<file path="config.mk">
export PLATFORM = asap7
export DESIGN_NAME = capture_sequencer
export DESIGN_NICKNAME = d
export VERILOG_FILES = /design/src/rtl/capture_sequencer.sv
export SDC_FILE = /design/constraint.sdc
export NUM_CORES = 1
export LEC_CHECK = 0
export ABC_CLOCK_PERIOD_IN_PS = 650
export BUFFER_PORTS_ARGS = -buffer_cell BUFx2_ASAP7_75t_R
export CAP_MARGIN = 10
export CORE_MARGIN = 0.5
export CORE_UTILIZATION = 35
export CORNER = BC
export CTS_BUF_LIST = BUFx16f_ASAP7_75t_R
export DETAILED_ROUTE_END_ITERATION = 8
export PLACE_DENSITY_LB_ADDON = 0.15
export SLEW_MARGIN = 15
export SYNTH_ARGS = -nofsm -noshare
export SYNTH_HDL_FRONTEND = slang
export SYNTH_SLANG_ARGS = --single-unit
</file>
<file path="constraint.sdc">
# times in ps, capacitances in fF
create_clock -name CLK -period 650 [get_ports CLK]
set_input_delay 32.5 -clock CLK [delete_from_list [all_inputs] [get_ports CLK]]
set_output_delay 32.5 -clock CLK [all_outputs]
set_load 2 [all_outputs]
</file>
<file path="src/rtl/capture_sequencer.sv">
// Logic-analyser capture controller: SPI command parser, sample divider, pattern
// trigger, sample RAM writer and buffer readout through the SPI transmit register.
module capture_sequencer #(
   parameter int ADDR_W = 9,
   parameter int DIV_W  = 16
) (
   input  logic              CLK,
   input  logic              reset,
   input  logic [7:0]        pin_values,
   input  logic [7:0]        rx_byte,
   input  logic              rx_valid,
   input  logic              tx_ready,
   output logic [7:0]        tx_byte,
   output logic              tx_load,
   output logic              mem_we,
   output logic [ADDR_W-1:0] mem_waddr,
   output logic [7:0]        mem_wdata,
   output logic [ADDR_W-1:0] mem_raddr,
   input  logic [7:0]        mem_rdata,
   output logic              busy
);

   localparam logic [7:0] OP_SET_DIV  = 8'h01;
   localparam logic [7:0] OP_SET_TRIG = 8'h02;
   localparam logic [7:0] OP_ARM      = 8'h03;
   localparam logic [7:0] OP_READ     = 8'h04;
   localparam logic [7:0] OP_STATUS   = 8'h05;
   localparam logic [7:0] OP_ABORT    = 8'h06;
   localparam logic [ADDR_W-1:0] LAST_ADDR = '1;

   typedef enum logic [2:0] {S_IDLE, S_ARMED, S_CAPTURE, S_DONE, S_READOUT} state_t;
   typedef enum logic [1:0] {P_OPC, P_ARG1, P_ARG2} pstate_t;
   typedef enum logic [1:0] {R_ADDR, R_WAIT, R_LATCH, R_SEND} rphase_t;

   state_t            state, state_n;
   pstate_t           pstate, pstate_n;
   rphase_t           rphase;
   logic [7:0]        sync1, sample;
   logic [7:0]        opcode, arg1;
   logic [DIV_W-1:0]  div, div_cnt;
   logic [7:0]        mask, value;
   logic [ADDR_W-1:0] waddr, rd_addr;
   logic [7:0]        rd_data, status_byte;
   logic              triggered, status_pend, load_q;

   logic opc_valid, cmd_arm, cmd_read, cmd_status, cmd_abort, cmd_set_div, cmd_set_trig;
   logic cfg_ok, running, tick, trig_hit, cap_last, ro_send, ro_last;

   // In READOUT only STATUS and ABORT reach the parser; everything else is dropped.
   assign opc_valid    = rx_valid && (pstate == P_OPC) &&
                         (state != S_READOUT || rx_byte == OP_STATUS || rx_byte == OP_ABORT);
   assign cmd_arm      = opc_valid && (rx_byte == OP_ARM);
   assign cmd_read     = opc_valid && (rx_byte == OP_READ);
   assign cmd_status   = opc_valid && (rx_byte == OP_STATUS);
   assign cmd_abort    = opc_valid && (rx_byte == OP_ABORT);
   assign cmd_set_div  = rx_valid && (pstate == P_ARG2) && (opcode == OP_SET_DIV);
   assign cmd_set_trig = rx_valid && (pstate == P_ARG2) && (opcode == OP_SET_TRIG);
   assign cfg_ok       = (state == S_IDLE) || (state == S_DONE);

   assign running  = (state == S_ARMED) || (state == S_CAPTURE);
   assign tick     = running && (div_cnt == div);
   assign trig_hit = tick && (state == S_ARMED) && ((sample & mask) == (value & mask));
   assign cap_last = tick && (state == S_CAPTURE) && (waddr == LAST_ADDR);

   // A queued STATUS byte always goes ahead of the pending sample byte.
   assign tx_load = tx_ready && !load_q &&
                    (status_pend || (state == S_READOUT && rphase == R_SEND));
   assign ro_send = tx_load && !status_pend;
   assign ro_last = ro_send && (rd_addr == LAST_ADDR);
   assign tx_byte = status_pend ? status_byte : rd_data;
   assign mem_raddr = rd_addr;

   always_comb begin
      pstate_n = pstate;
      state_n  = state;
      case (pstate)
         P_OPC:   if (opc_valid && (rx_byte == OP_SET_DIV || rx_byte == OP_SET_TRIG))
                     pstate_n = P_ARG1;
         P_ARG1:  if (rx_valid) pstate_n = P_ARG2;
         P_ARG2:  if (rx_valid) pstate_n = P_OPC;
         default: pstate_n = P_OPC;
      endcase
      // Tick-driven transitions first, then the received command overrides.
      case (state)
         S_IDLE:    if (cmd_arm) state_n = S_ARMED;
         S_ARMED: begin
            if (trig_hit)       state_n = S_CAPTURE;
            if (cmd_abort)      state_n = S_IDLE;
            else if (cmd_arm)   state_n = S_ARMED;
         end
         S_CAPTURE: begin
            if (cap_last)       state_n = S_DONE;
            if (cmd_abort)      state_n = S_IDLE;
            else if (cmd_arm)   state_n = S_ARMED;
         end
         S_DONE: begin
            if (cmd_arm)        state_n = S_ARMED;
            else if (cmd_read)  state_n = S_READOUT;
         end
         S_READOUT: if (ro_last || cmd_abort) state_n = S_DONE;
         default:   state_n = S_IDLE;
      endcase
   end

   always_ff @(posedge CLK) begin
      if (reset) begin
         state  <= S_IDLE;
         pstate <= P_OPC;
         busy   <= 1'b0;
      end else begin
         state  <= state_n;
         pstate <= pstate_n;
         busy   <= (state_n == S_ARMED) || (state_n == S_CAPTURE) || (state_n == S_READOUT);
      end
   end

   always_ff @(posedge CLK) begin
      if (reset) begin
         sync1       <= '0;
         sample      <= '0;
         opcode      <= '0;
         arg1        <= '0;
         div         <= '0;
         div_cnt     <= '0;
         mask        <= '0;
         value       <= '0;
         waddr       <= '0;
         triggered   <= 1'b0;
         mem_we      <= 1'b0;
         mem_waddr   <= '0;
         mem_wdata   <= '0;
         rd_addr     <= '0;
         rd_data     <= '0;
         rphase      <= R_ADDR;
         status_byte <= '0;
         status_pend <= 1'b0;
         load_q      <= 1'b0;
      end else begin
         sync1  <= pin_values;
         sample <= sync1;

         if (opc_valid) opcode <= rx_byte;
         if (rx_valid && pstate == P_ARG1) arg1 <= rx_byte;
         if (cmd_set_div && cfg_ok) div <= DIV_W'({arg1, rx_byte});
         if (cmd_set_trig && cfg_ok) begin
            mask  <= arg1;
            value <= rx_byte;
         end

         mem_we <= tick && (trig_hit || state == S_CAPTURE);
         if (tick) begin
            mem_waddr <= trig_hit ? '0 : waddr;
            mem_wdata <= sample;
         end
         if (tick)         div_cnt <= '0;
         else if (running) div_cnt <= div_cnt + 1'b1;
         else              div_cnt <= '0;
         if (trig_hit) begin
            waddr     <= ADDR_W'(1);
            triggered <= 1'b1;
         end else if (tick && state == S_CAPTURE) begin
            waddr <= waddr + 1'b1;
         end
         // ARM restarts the sequence even when it lands on a tick.
         if (cmd_arm) begin
            div_cnt   <= '0;
            waddr     <= '0;
            triggered <= 1'b0;
         end

         if (state == S_DONE && cmd_read) begin
            rd_addr <= '0;
            rphase  <= R_ADDR;
         end else if (state == S_READOUT) begin
            case (rphase)
               R_ADDR:  rphase <= R_WAIT;
               R_WAIT:  rphase <= R_LATCH;
               R_LATCH: begin
                  rd_data <= mem_rdata;
                  rphase  <= R_SEND;
               end
               default: if (ro_send) begin
                  rd_addr <= rd_addr + 1'b1;
                  rphase  <= R_ADDR;
               end
            endcase
         end

         if (cmd_status) begin
            status_pend <= 1'b1;
            status_byte <= {triggered, 3'b000, state == S_READOUT, state == S_DONE,
                            state == S_CAPTURE, state == S_ARMED};
         end else if (tx_load && status_pend) begin
            status_pend <= 1'b0;
         end
         load_q <= tx_load;
      end
   end

endmodule

</file>
==> results of run 1 <==
-- timing repair --
item                                   in CTS  in global routing
hold buffers                                8                  0
endpoints found under the hold margin       8                  0
resized for setup                           0                  0
-- critical path: cells and delay by family (launching register included) --
family                    cells  cell delay [ps]
xor gates and xnor gates      1               26
and+or+nand+nor               7              204
DFF                           1               51
-- power by group through the flow --
stage	clock network (mW)	logic [mW]	registers [mW]
after floorplan	0	0.0151	0.340
after global placement	0	0.0211	0.341
after global routing	0.483	0.0234	0.331
after CTS	0.470	0.0224	0.332
after detailed placement	0	0.0213	0.341
final	0.466	0.0224	0.332
-- cells by family (layout without fill, tap and decap cells) --
family,count (synthesis),count (layout)
compound gates,114,114
xor+xnor,36,36
fa+ha+maj,1,1
buf+inv,90,162
flops,140,140
simple gates,254,254
-- final cells by class --
class,instances,area [um2],area share
Clock buffer,21,6.74,0.0657
Clock inverter,11,1.09,0.0107
Inverter,57,2.51,0.0244
Multi-Input combinational cell,405,42.7,0.416
Sequential cell,140,40.8,0.398
Tap cell,116,3.38,0.0330
Timing Repair Buffer,73,5.34,0.0520
-- cell usage in the layout, fill, tap and decap left out, drive strengths merged --
cell and count:
MAJ 1, AO32 1, OAI21 8, OR4 6, OA22 2, AND3 37, AND5 2, AOI21 7
OAI22 9, XNOR2 27, DFFHQN 140, AND4 11, NOR2 19, AOI22 1, INV 67, OR2 10
AND2 38, BUF 94, NOR3 1, OA211 72, NAND2 95, OR5 8, OA222 1, XOR2 9
NAND3 4, OR3 23, AO21 6, CKINVDC 1, OA21 7
-- path summary, 6_finish.rpt --
kind,to
worst min register to register,sample[3]$_SDFF_PP0_
worst max register to register,div_cnt[15]$_SDFF_PP0_
worst max-delay path,div_cnt[15]$_SDFF_PP0_
worst min-delay path,sync1[5]$_SDFF_PP0_
-- per-stage QoR --
step                utilization  hold WS (ps)  instance area (um2)  cells
floorplan                     -          32.8                 88.4    635
global placement          0.380          33.1                 94.2    783
detailed placement        0.380          33.1                 94.2    783
CTS                       0.414          2.92                  103    823
global route              0.414          1.75                  103    823
finish                    0.414          2.45                  103    823
-- registers in the layout, summed over array words and instances, names as in the netlist --
signal,count
div_cnt,16
value,8
div,16
status_byte,5
load_q,1
busy,1
mem_raddr,9
arg1,8
sample,8
mem_wdata,8
sync1,8
state,3
opcode,8
triggered,1
mem_we,1
status_pend,1
rphase,2
mask,8
pstate,2
rd_data,8
waddr,9
mem_waddr,9
-- metal layers --
metal | routed length, um | up-vias | track usage
M1 | - | 2277 | -
M2 | 736 | 3162 | 0.176
M3 | 767 | 197 | 0.131
M4 | 93 | 48 | 0.0239
M5 | 44 | 0 | 0.0240
M6 | 0 | 0 | 0
M7 | 0 | - | 0
==> flow_metrics.env, run 1 <==
export IMPL_drv_cap=0
export IMPL_wire_per_inst_um=1.99
export IMPL_io_pins=65
export IMPL_yosysMostFrequentCell="DFFHQNx1"
export IMPL_die_area_um2=285
export IMPL_vdd_drop_max_uv=3440
export IMPL_drt_first_pass_iters=3
export IMPL_layout_min_cycle_time_ps=299
export IMPL_grt_pass1_vias=5235
export IMPL_hold_violations=0
export IMPL_synth_xor_area_frac=0.0653
export IMPL_synthAdderAreaFrac=0.00148
export IMPL_startpoint_type="register"
export IMPL_grt_ovfl_total=0
export IMPL_pre_cts_slack_ps=355
export IMPL_rows=58
export IMPL_vias_per_cell=6.91
export IMPL_fill_cells=1165
export IMPL_track_usage=0.0720
export IMPL_combPwrFrac=0.027
export IMPL_portBuffers=64
export IMPL_post_cts_setup_buffers=0
export IMPL_slew_viol_final=0
export IMPL_rsz0062_at_grt="false"
export IMPL_place_congestion=0.529
export IMPL_cp_max_fo=6
export IMPL_async_reset_ff_frac=0
export IMPL_cts_made_buffers=17
export IMPL_tightest_slew_ps=225
export IMPL_yosysWarnings=1
export IMPL_grt_pass1_wl_um=2600
export IMPL_finalNetCount=722
export IMPL_r2r_setup_slack_ps=351
export IMPL_crit_start="div_cnt[0]$_SDFF_PP0_"
export IMPL_syn2layout_area_growth_pct=16.0
export IMPL_netlist_area_um2=88.4
export IMPL_cpMostUsedCell="OR3x2"
export IMPL_htree_levels=4
export IMPL_hp_class="in2reg"
export IMPL_internal_power_uw=643
export IMPL_slew_headroom=0.296
export IMPL_swShare=0.216
export IMPL_outcome="finished clean"
export IMPL_crit_chain="OR5x2, OR4x2, OR3x2, OR3x2, OR2x2, OR3x1, XOR2x2, AND2x4"
export IMPL_cts_tree="done"
export IMPL_via_count=5684
export IMPL_yosysTopAreaCell="DFFHQNx1"
export IMPL_ys_types=35
export IMPL_synthTopCellsByCount="140 x DFFHQNx1, 95 x NAND2x1, 72 x OA211x2, 56 x INVx1"
export IMPL_synthTopCellsByArea="DFFHQNx1 46%, OA211x2 9.5%, NAND2x1 9.4%, XNOR2x2 4.9%, AND2x2 3.7%"
export IMPL_totalWireLength_um=1640
export IMPL_ys_seq_area_frac=0.462
export IMPL_synthFlopType="DFFHQNx1"
export IMPL_p_per_area_nw_per_um2=7990
export IMPL_dp_hpwl_um=1160
export IMPL_cellLeakagePower_nw=68.3
export IMPL_post_route_period_util=0.459
export IMPL_fp_dieW_um=16.9
export IMPL_fin_skew_ps=12.2
export IMPL_grt_max_degree=54
export IMPL_min_from="pin_values[5]"
export IMPL_cts_buffer_depth=2
export IMPL_hold_depth=3
export IMPL_drt_initial_drc_count=106
export IMPL_start_util=0.357
export IMPL_diodes=0
export IMPL_fmax_ghz=3.35
export IMPL_insertion_delay_ps=53
export IMPL_rr_worst_depth=8
export IMPL_design_core_area_um2=248
export IMPL_cts_root_buf="BUFx16f"
export IMPL_setup_tns_ps=0
export IMPL_reg2reg_from="div_cnt[0]$_SDFF_PP0_"
export IMPL_worst_slack_ps=351
export IMPL_synthesis_nets=663
export IMPL_cp_required_ps=685
export IMPL_critPathMaxStageDelay_ps=51
export IMPL_chipHeight_um=16.9
export IMPL_p_switching_uw=177
export IMPL_ys_ff_latch=140
export IMPL_clock_sinks=140
export IMPL_setup_viol=0
export IMPL_crit_type="reg2reg"
export IMPL_cp_arrival_ps=334
export IMPL_drc_errors=0
export IMPL_power_total_uw=820
export IMPL_pwr_share_seq=0.404
export IMPL_synth_top_area_share=0.462
export IMPL_synth_comb_area_leader="simple AND/OR/NAND/NOR gates"
export IMPL_synthCells=635
export IMPL_worstSetupEndpointType="register"
export IMPL_avgSynthCellArea_um2=0.139
export IMPL_clk_pin_slew_ps=11
export IMPL_synthSimpleGateAreaFrac=0.264
export IMPL_pwr_share_clk=0.568
export IMPL_synth_compound_area_frac=0.152
export IMPL_cp_slowest_cell="DFFHQNx1"
export IMPL_drive_gt1_frac=0.390
export IMPL_ant_nets=0
No activity file was read; power rests on OpenSTA's default activity.
==> run 2, diff against run 1 <==
ABC_CLOCK_PERIOD_IN_PS = 300   (was 650)
clock period = 300 ps   (was 650 ps; I/O delays follow)
==> run 2 against run 1 <==
Clock-buffer cell count fell by 2; die area did not move; combinational power rose to 2.6 times the previous value; largest power group unchanged.
==> flow_metrics.env, run 2 (synthesis gave the netlist of run 1 again) <==
export IMPL_vdd_drop_max_uv=7580
export IMPL_htree_levels=4
export IMPL_dr_wl_m4_um=91
export IMPL_swShare=0.235
export IMPL_cellLeakagePower_nw=71.5
export IMPL_p_per_area_nw_per_um2=16500
export IMPL_cts_tree="done"
export IMPL_slew_headroom=0.645
export IMPL_track_usage=0.0721
export IMPL_pwr_share_clk=0.562
export IMPL_layout_min_cycle_time_ps=280
export IMPL_crit_chain="OR5x2, OR4x2, OR3x2, OR3x2, OR2x2, OR3x1, XOR2x2, AND2x4"
export IMPL_wire_per_inst_um=1.86
export IMPL_die_area_um2=285
export IMPL_totalWireLength_um=1620
export IMPL_min_from="mem_rdata[1]"
export IMPL_dr_wl_m3_um=786
export IMPL_place_congestion=0.539
export IMPL_crit_start="div_cnt[4]$_SDFF_PP0_"
export IMPL_io_pins=65
export IMPL_start_util=0.357
export IMPL_insertion_delay_ps=48
export IMPL_setup_tns_ps=0
export IMPL_vias_per_cell=6.58
export IMPL_clk_pin_slew_ps=11
export IMPL_drt_initial_drc_count=80
export IMPL_ant_nets=0
export IMPL_fmax_ghz=3.57
export IMPL_pwr_share_seq=0.405
export IMPL_finalNetCount=772
export IMPL_combPwrFrac=0.033
export IMPL_cp_top_family="simple AND/OR/NAND/NOR gates"
export IMPL_startpoint_type="register"
export IMPL_cp_max_fo=4
export IMPL_drt_first_pass_iters=4
export IMPL_drc_errors=0
export IMPL_rsz0062_at_grt="false"
export IMPL_pre_cts_slack_ps=20.1
export IMPL_worst_slack_ps=19.6
export IMPL_slew_viol_final=0
export IMPL_grt_pass1_wl_um=2630
export IMPL_dp_hpwl_um=1160
export IMPL_cp_required_ps=335
export IMPL_rows=58
export IMPL_cp_arrival_ps=315
export IMPL_post_route_period_util=0.935
export IMPL_worstSetupEndpointType="register"
export IMPL_chipHeight_um=16.9
export IMPL_post_cts_setup_buffers=0
export IMPL_syn2layout_area_growth_pct=21.2
export IMPL_final_cell_mix="140 x DFFHQNx1, 109 x BUFx2, 95 x NAND2x1"
export IMPL_portBuffers=64
export IMPL_critPathMaxStageDelay_ps=44
export IMPL_grt_max_degree=43
export IMPL_drive_gt1_frac=0.433
export IMPL_outcome="finished clean"
export IMPL_cpMostUsedCell="OR3x2"
export IMPL_internal_power_mw=1.36
export IMPL_clock_sinks=140
export IMPL_cts_buffer_depth=2
export IMPL_fp_dieW_um=16.9
export IMPL_crit_type="reg2reg"
export IMPL_stdcell_area_um2=107
export IMPL_via_count=5747
export IMPL_wl_m2_um=718
export IMPL_path_buf_inv=0
export IMPL_p_switching_uw=417
export IMPL_hold_violations=0
export IMPL_cts_root_buf="BUFx16f"
export IMPL_drv_cap=0
export IMPL_cts_made_buffers=17
export IMPL_hp_class="in2reg"
export IMPL_top_regs="div: 16 flops, div_cnt: 16 flops"
export IMPL_fin_skew_ps=6.50
export IMPL_diodes=0
export IMPL_cts_resized=0
export IMPL_final_common_cell="DFFHQNx1"
export IMPL_grt_ovfl_total=0
export IMPL_reg2reg_from="div_cnt[4]$_SDFF_PP0_"
export IMPL_setup_viol=0
export IMPL_grt_pass1_vias=5498
export IMPL_postCtsHoldBufs=45
export IMPL_postPlaceCellArea_um2=95.3
export IMPL_design_core_area_um2=248
export IMPL_fill_cells=1209
export IMPL_tightest_slew_ps=114
export IMPL_cp_slowest_cell="DFFHQNx1"
-- run 2: metal layers --
layer	up-vias	share of wire	track usage
M7	-	0	0
M6	0	0	0
M5	0	0.017	0.0167
M4	37	0.056	0.0256
M3	208	0.48	0.140
M2	3125	0.44	0.171
M1	2377	-	-
-- run 2: worst paths after layout --
check,endpoint,slack [ps],cells after the start
worst min-delay path,rd_data[1]$_SDFFE_PP0P_,3,3
worst max-delay path,div_cnt[15]$_SDFF_PP0_,20,8
worst min register to register,sample[7]$_SDFF_PP0_,32,1
worst max register to register,div_cnt[15]$_SDFF_PP0_,20,8
-- run 2: layout make-up --
cell class / instances / area [um2] / share of cell area
timing repair buffer: 123 / 9.17 / 0.0856
sequential: 140 / 40.8 / 0.381
clock inverter: 13 / 2.46 / 0.0230
multi-input combinational: 405 / 42.7 / 0.399
tap: 116 / 3.38 / 0.0316
inverter: 57 / 2.51 / 0.0234
clock buffer: 19 / 6.09 / 0.0569
-- run 2: power groups by stage --
stage / registers [mW] / logic (mW) / clock network [mW]
5_1_grt: 0.717 / 0.0627 / 1.03
3_5_place_dp: 0.738 / 0.0471 / 0
4_1_cts: 0.718 / 0.0597 / 1.00
6_report: 0.718 / 0.0593 / 0.996
3_3_place_gp: 0.738 / 0.0470 / 0
2_1_floorplan: 0.737 / 0.0327 / 0
-- run 2: worst register-to-register path, stage by stage (launching register included) --
cell	delay, ps
DFFHQNx1	44
OR5x2	42
OR4x2	37
OR3x2	30
OR3x2	30
OR2x2	21
OR3x1	25
XOR2x2	26
AND2x4	13
-- run 2: metrics by stage --
step	cells	power, mW	util	hold WS, ps
after floorplan	635	0.770	-	17.2
after global placement	796	0.785	0.385	28.8
after detailed placement	796	0.785	0.385	28.9
after CTS	873	1.78	0.432	0.575
after global routing	873	1.81	0.432	0.0605
final	873	1.77	0.432	2.93
==> run 3, diff against run 2 <==
ABC_CLOCK_PERIOD_IN_PS = 330   (was 300)
clock period = 330 ps   (was 300 ps; I/O delays follow)
==> run 3 against run 2 <==
Non-clock buffer count shrank 16; sequential cell count is the same; worst setup slack gained 13 ps; highest routed layer unchanged.
==> flow_metrics.env, run 3 (synthesis gave the netlist of run 1 again) <==
export IMPL_outcome="finished clean"
export IMPL_internal_power_mw=1.27
export IMPL_drc_errors=0
export IMPL_grt_ovfl_total=0
export IMPL_top_usage_layer="M2"
export IMPL_setup_tns_ps=0
export IMPL_via_count=5671
export IMPL_crit_type="reg2reg"
export IMPL_drv_cap=0
export IMPL_rows=58
export IMPL_cts_made_buffers=17
export IMPL_drt_first_pass_iters=3
export IMPL_place_congestion=0.516
export IMPL_cp_endpoint="div_cnt[15]$_SDFF_PP0_"
export IMPL_chipHeight_um=16.9
export IMPL_clk_pin_slew_ps=10
export IMPL_portBuffers=64
export IMPL_cts_tree="done"
export IMPL_setup_viol=0
export IMPL_r2r_end="div_cnt[15]$_SDFF_PP0_"
export IMPL_vdd_drop_max_uv=6450
export IMPL_r2r_setup_slack_ps=33
export IMPL_grtUsagem3=0.138
export IMPL_pwr_share_clk=0.565
export IMPL_rsz0062_at_grt="false"
export IMPL_tightest_slew_ps=122
export IMPL_hold_violations=0
export IMPL_slew_viol_final=0
export IMPL_vias_per_cell=6.62
export IMPL_track_usage=0.0715
export IMPL_reg2reg_from="div_cnt[1]$_SDFF_PP0_"
export IMPL_top_regs="div: 16 flops, div_cnt: 16 flops"
export IMPL_cp_arrival_ps=331
export IMPL_final_cell_mix="140 x DFFHQNx1, 100 x BUFx2, 95 x NAND2x1"
export IMPL_drt_initial_drc_count=110
export IMPL_swShare=0.215
export IMPL_dp_hpwl_um=1150
export IMPL_layout_min_cycle_time_ps=297
export IMPL_grt_pass1_wl_um=2600
export IMPL_fill_cells=1161
export IMPL_combPwrFrac=0.032
export IMPL_insertion_delay_ps=50
export IMPL_totalWireLength_um=1620
export IMPL_hp_class="in2reg"
export IMPL_p_switching_uw=348
export IMPL_cp_required_ps=364
export IMPL_grt_max_degree=69
export IMPL_wire_per_inst_um=1.89
export IMPL_rr_worst_depth=8
export IMPL_m2_usage=0.170
export IMPL_die_area_um2=285
export IMPL_finalNetCount=756
export IMPL_clock_sinks=140
export IMPL_grt_pass1_vias=5413
export IMPL_startpoint_type="register"
export IMPL_fin_skew_ps=8.73
export IMPL_syn2layout_area_growth_pct=19.1
export IMPL_pwr_share_seq=0.403
export IMPL_cts_buffer_depth=2
export IMPL_slew_headroom=0.618
export IMPL_ant_nets=0
export IMPL_cts_resized=0
export IMPL_htree_levels=4
export IMPL_fp_dieW_um=16.9
export IMPL_post_route_period_util=0.900
export IMPL_start_util=0.357
export IMPL_final_common_cell="DFFHQNx1"
export IMPL_cellLeakagePower_nw=70.3
export IMPL_p_per_area_nw_per_um2=15400
export IMPL_final_cells=857
export IMPL_cts_root_buf="BUFx16f"
export IMPL_design_core_area_um2=248
export IMPL_worstSetupEndpointType="register"
export IMPL_placed_cells=789
export IMPL_diodes=0
export IMPL_use_m4=0.0210
export IMPL_crit_start="div_cnt[1]$_SDFF_PP0_"
export IMPL_drive_gt1_frac=0.417
export IMPL_fmax_ghz=3.37
export IMPL_io_pins=65
export IMPL_cp_max_fo=5
[run 3: final cells by class]
| type | count | area (um2) | area share |
|---|---|---|---|
| multi-input cells | 405 | 42.7 | 0.405 |
| flip-flops and latches | 140 | 40.8 | 0.388 |
| clock buffers | 21 | 6.74 | 0.0639 |
| clock inverters | 11 | 1.28 | 0.0122 |
| well taps | 116 | 3.38 | 0.0321 |
| inverters | 57 | 2.51 | 0.0238 |
| repair buffers | 107 | 7.90 | 0.0750 |
[run 3: metal layers]
layer / wire length (um) / share of wire / up-vias
M4: 88 / 0.054 / 35
M5: 35 / 0.022 / 0
M7: 0 / 0 / -
M3: 783 / 0.48 / 192
M6: 0 / 0 / 0
M2: 714 / 0.44 / 3099
M1: - / - / 2345
[run 3: power groups by stage]
stage | clock network [mW] | logic, mW | registers [mW]
global placement | 0 | 0.0422 | 0.671
CTS | 0.924 | 0.0513 | 0.654
detailed placement | 0 | 0.0426 | 0.671
finish | 0.914 | 0.0512 | 0.653
global route | 0.947 | 0.0541 | 0.652
floorplan | 0 | 0.0298 | 0.670
[run 3: critical path: stages (launching register included)]
cell and delay, ps:
DFFHQNx1 49, OR5x2 48, OR4x2 38, OR3x2 30, OR3x2 30, OR2x2 21, OR3x1 25, XOR2x2 26
AND2x4 13
[run 3: worst min-delay path by stage]
| stage | from | cells past startpoint | slack (ps) | end |
|---|---|---|---|---|
| final | pin_values[3] | 4 | 3 | sync1[3]$_SDFF_PP0_ |
| after global routing | pin_values[7] | 4 | 0.2 | sync1[7]$_SDFF_PP0_ |
| after CTS | pin_values[0] | 4 | 0.04 | sync1[0]$_SDFF_PP0_ |
| after detailed placement | pin_values[5] | 2 | 30 | sync1[5]$_SDFF_PP0_ |
| after global placement | pin_values[4] | 2 | 30 | sync1[4]$_SDFF_PP0_ |
| after floorplan | pin_values[0] | 1 | 19 | sync1[0]$_SDFF_PP0_ |
[run 3: metrics by stage]
stage          utilization  setup slack [ps]  cell area (um2)  hold slack, ps  power, mW
6_report             0.425              32.9              105            2.78       1.62
5_1_grt              0.425              26.5              105           0.248       1.65
4_1_cts              0.425              36.1              105          0.0443       1.63
3_5_place_dp         0.382              35.8             94.7            30.4      0.713
3_3_place_gp         0.382              39.3             94.7            30.5      0.713
2_1_floorplan            -              43.9             88.4            18.7      0.700
[run 3: repair_timing]
item	in CTS	in global routing
setup buffers	0	0
hold buffers	34	2
endpoints found under the hold margin	48	2
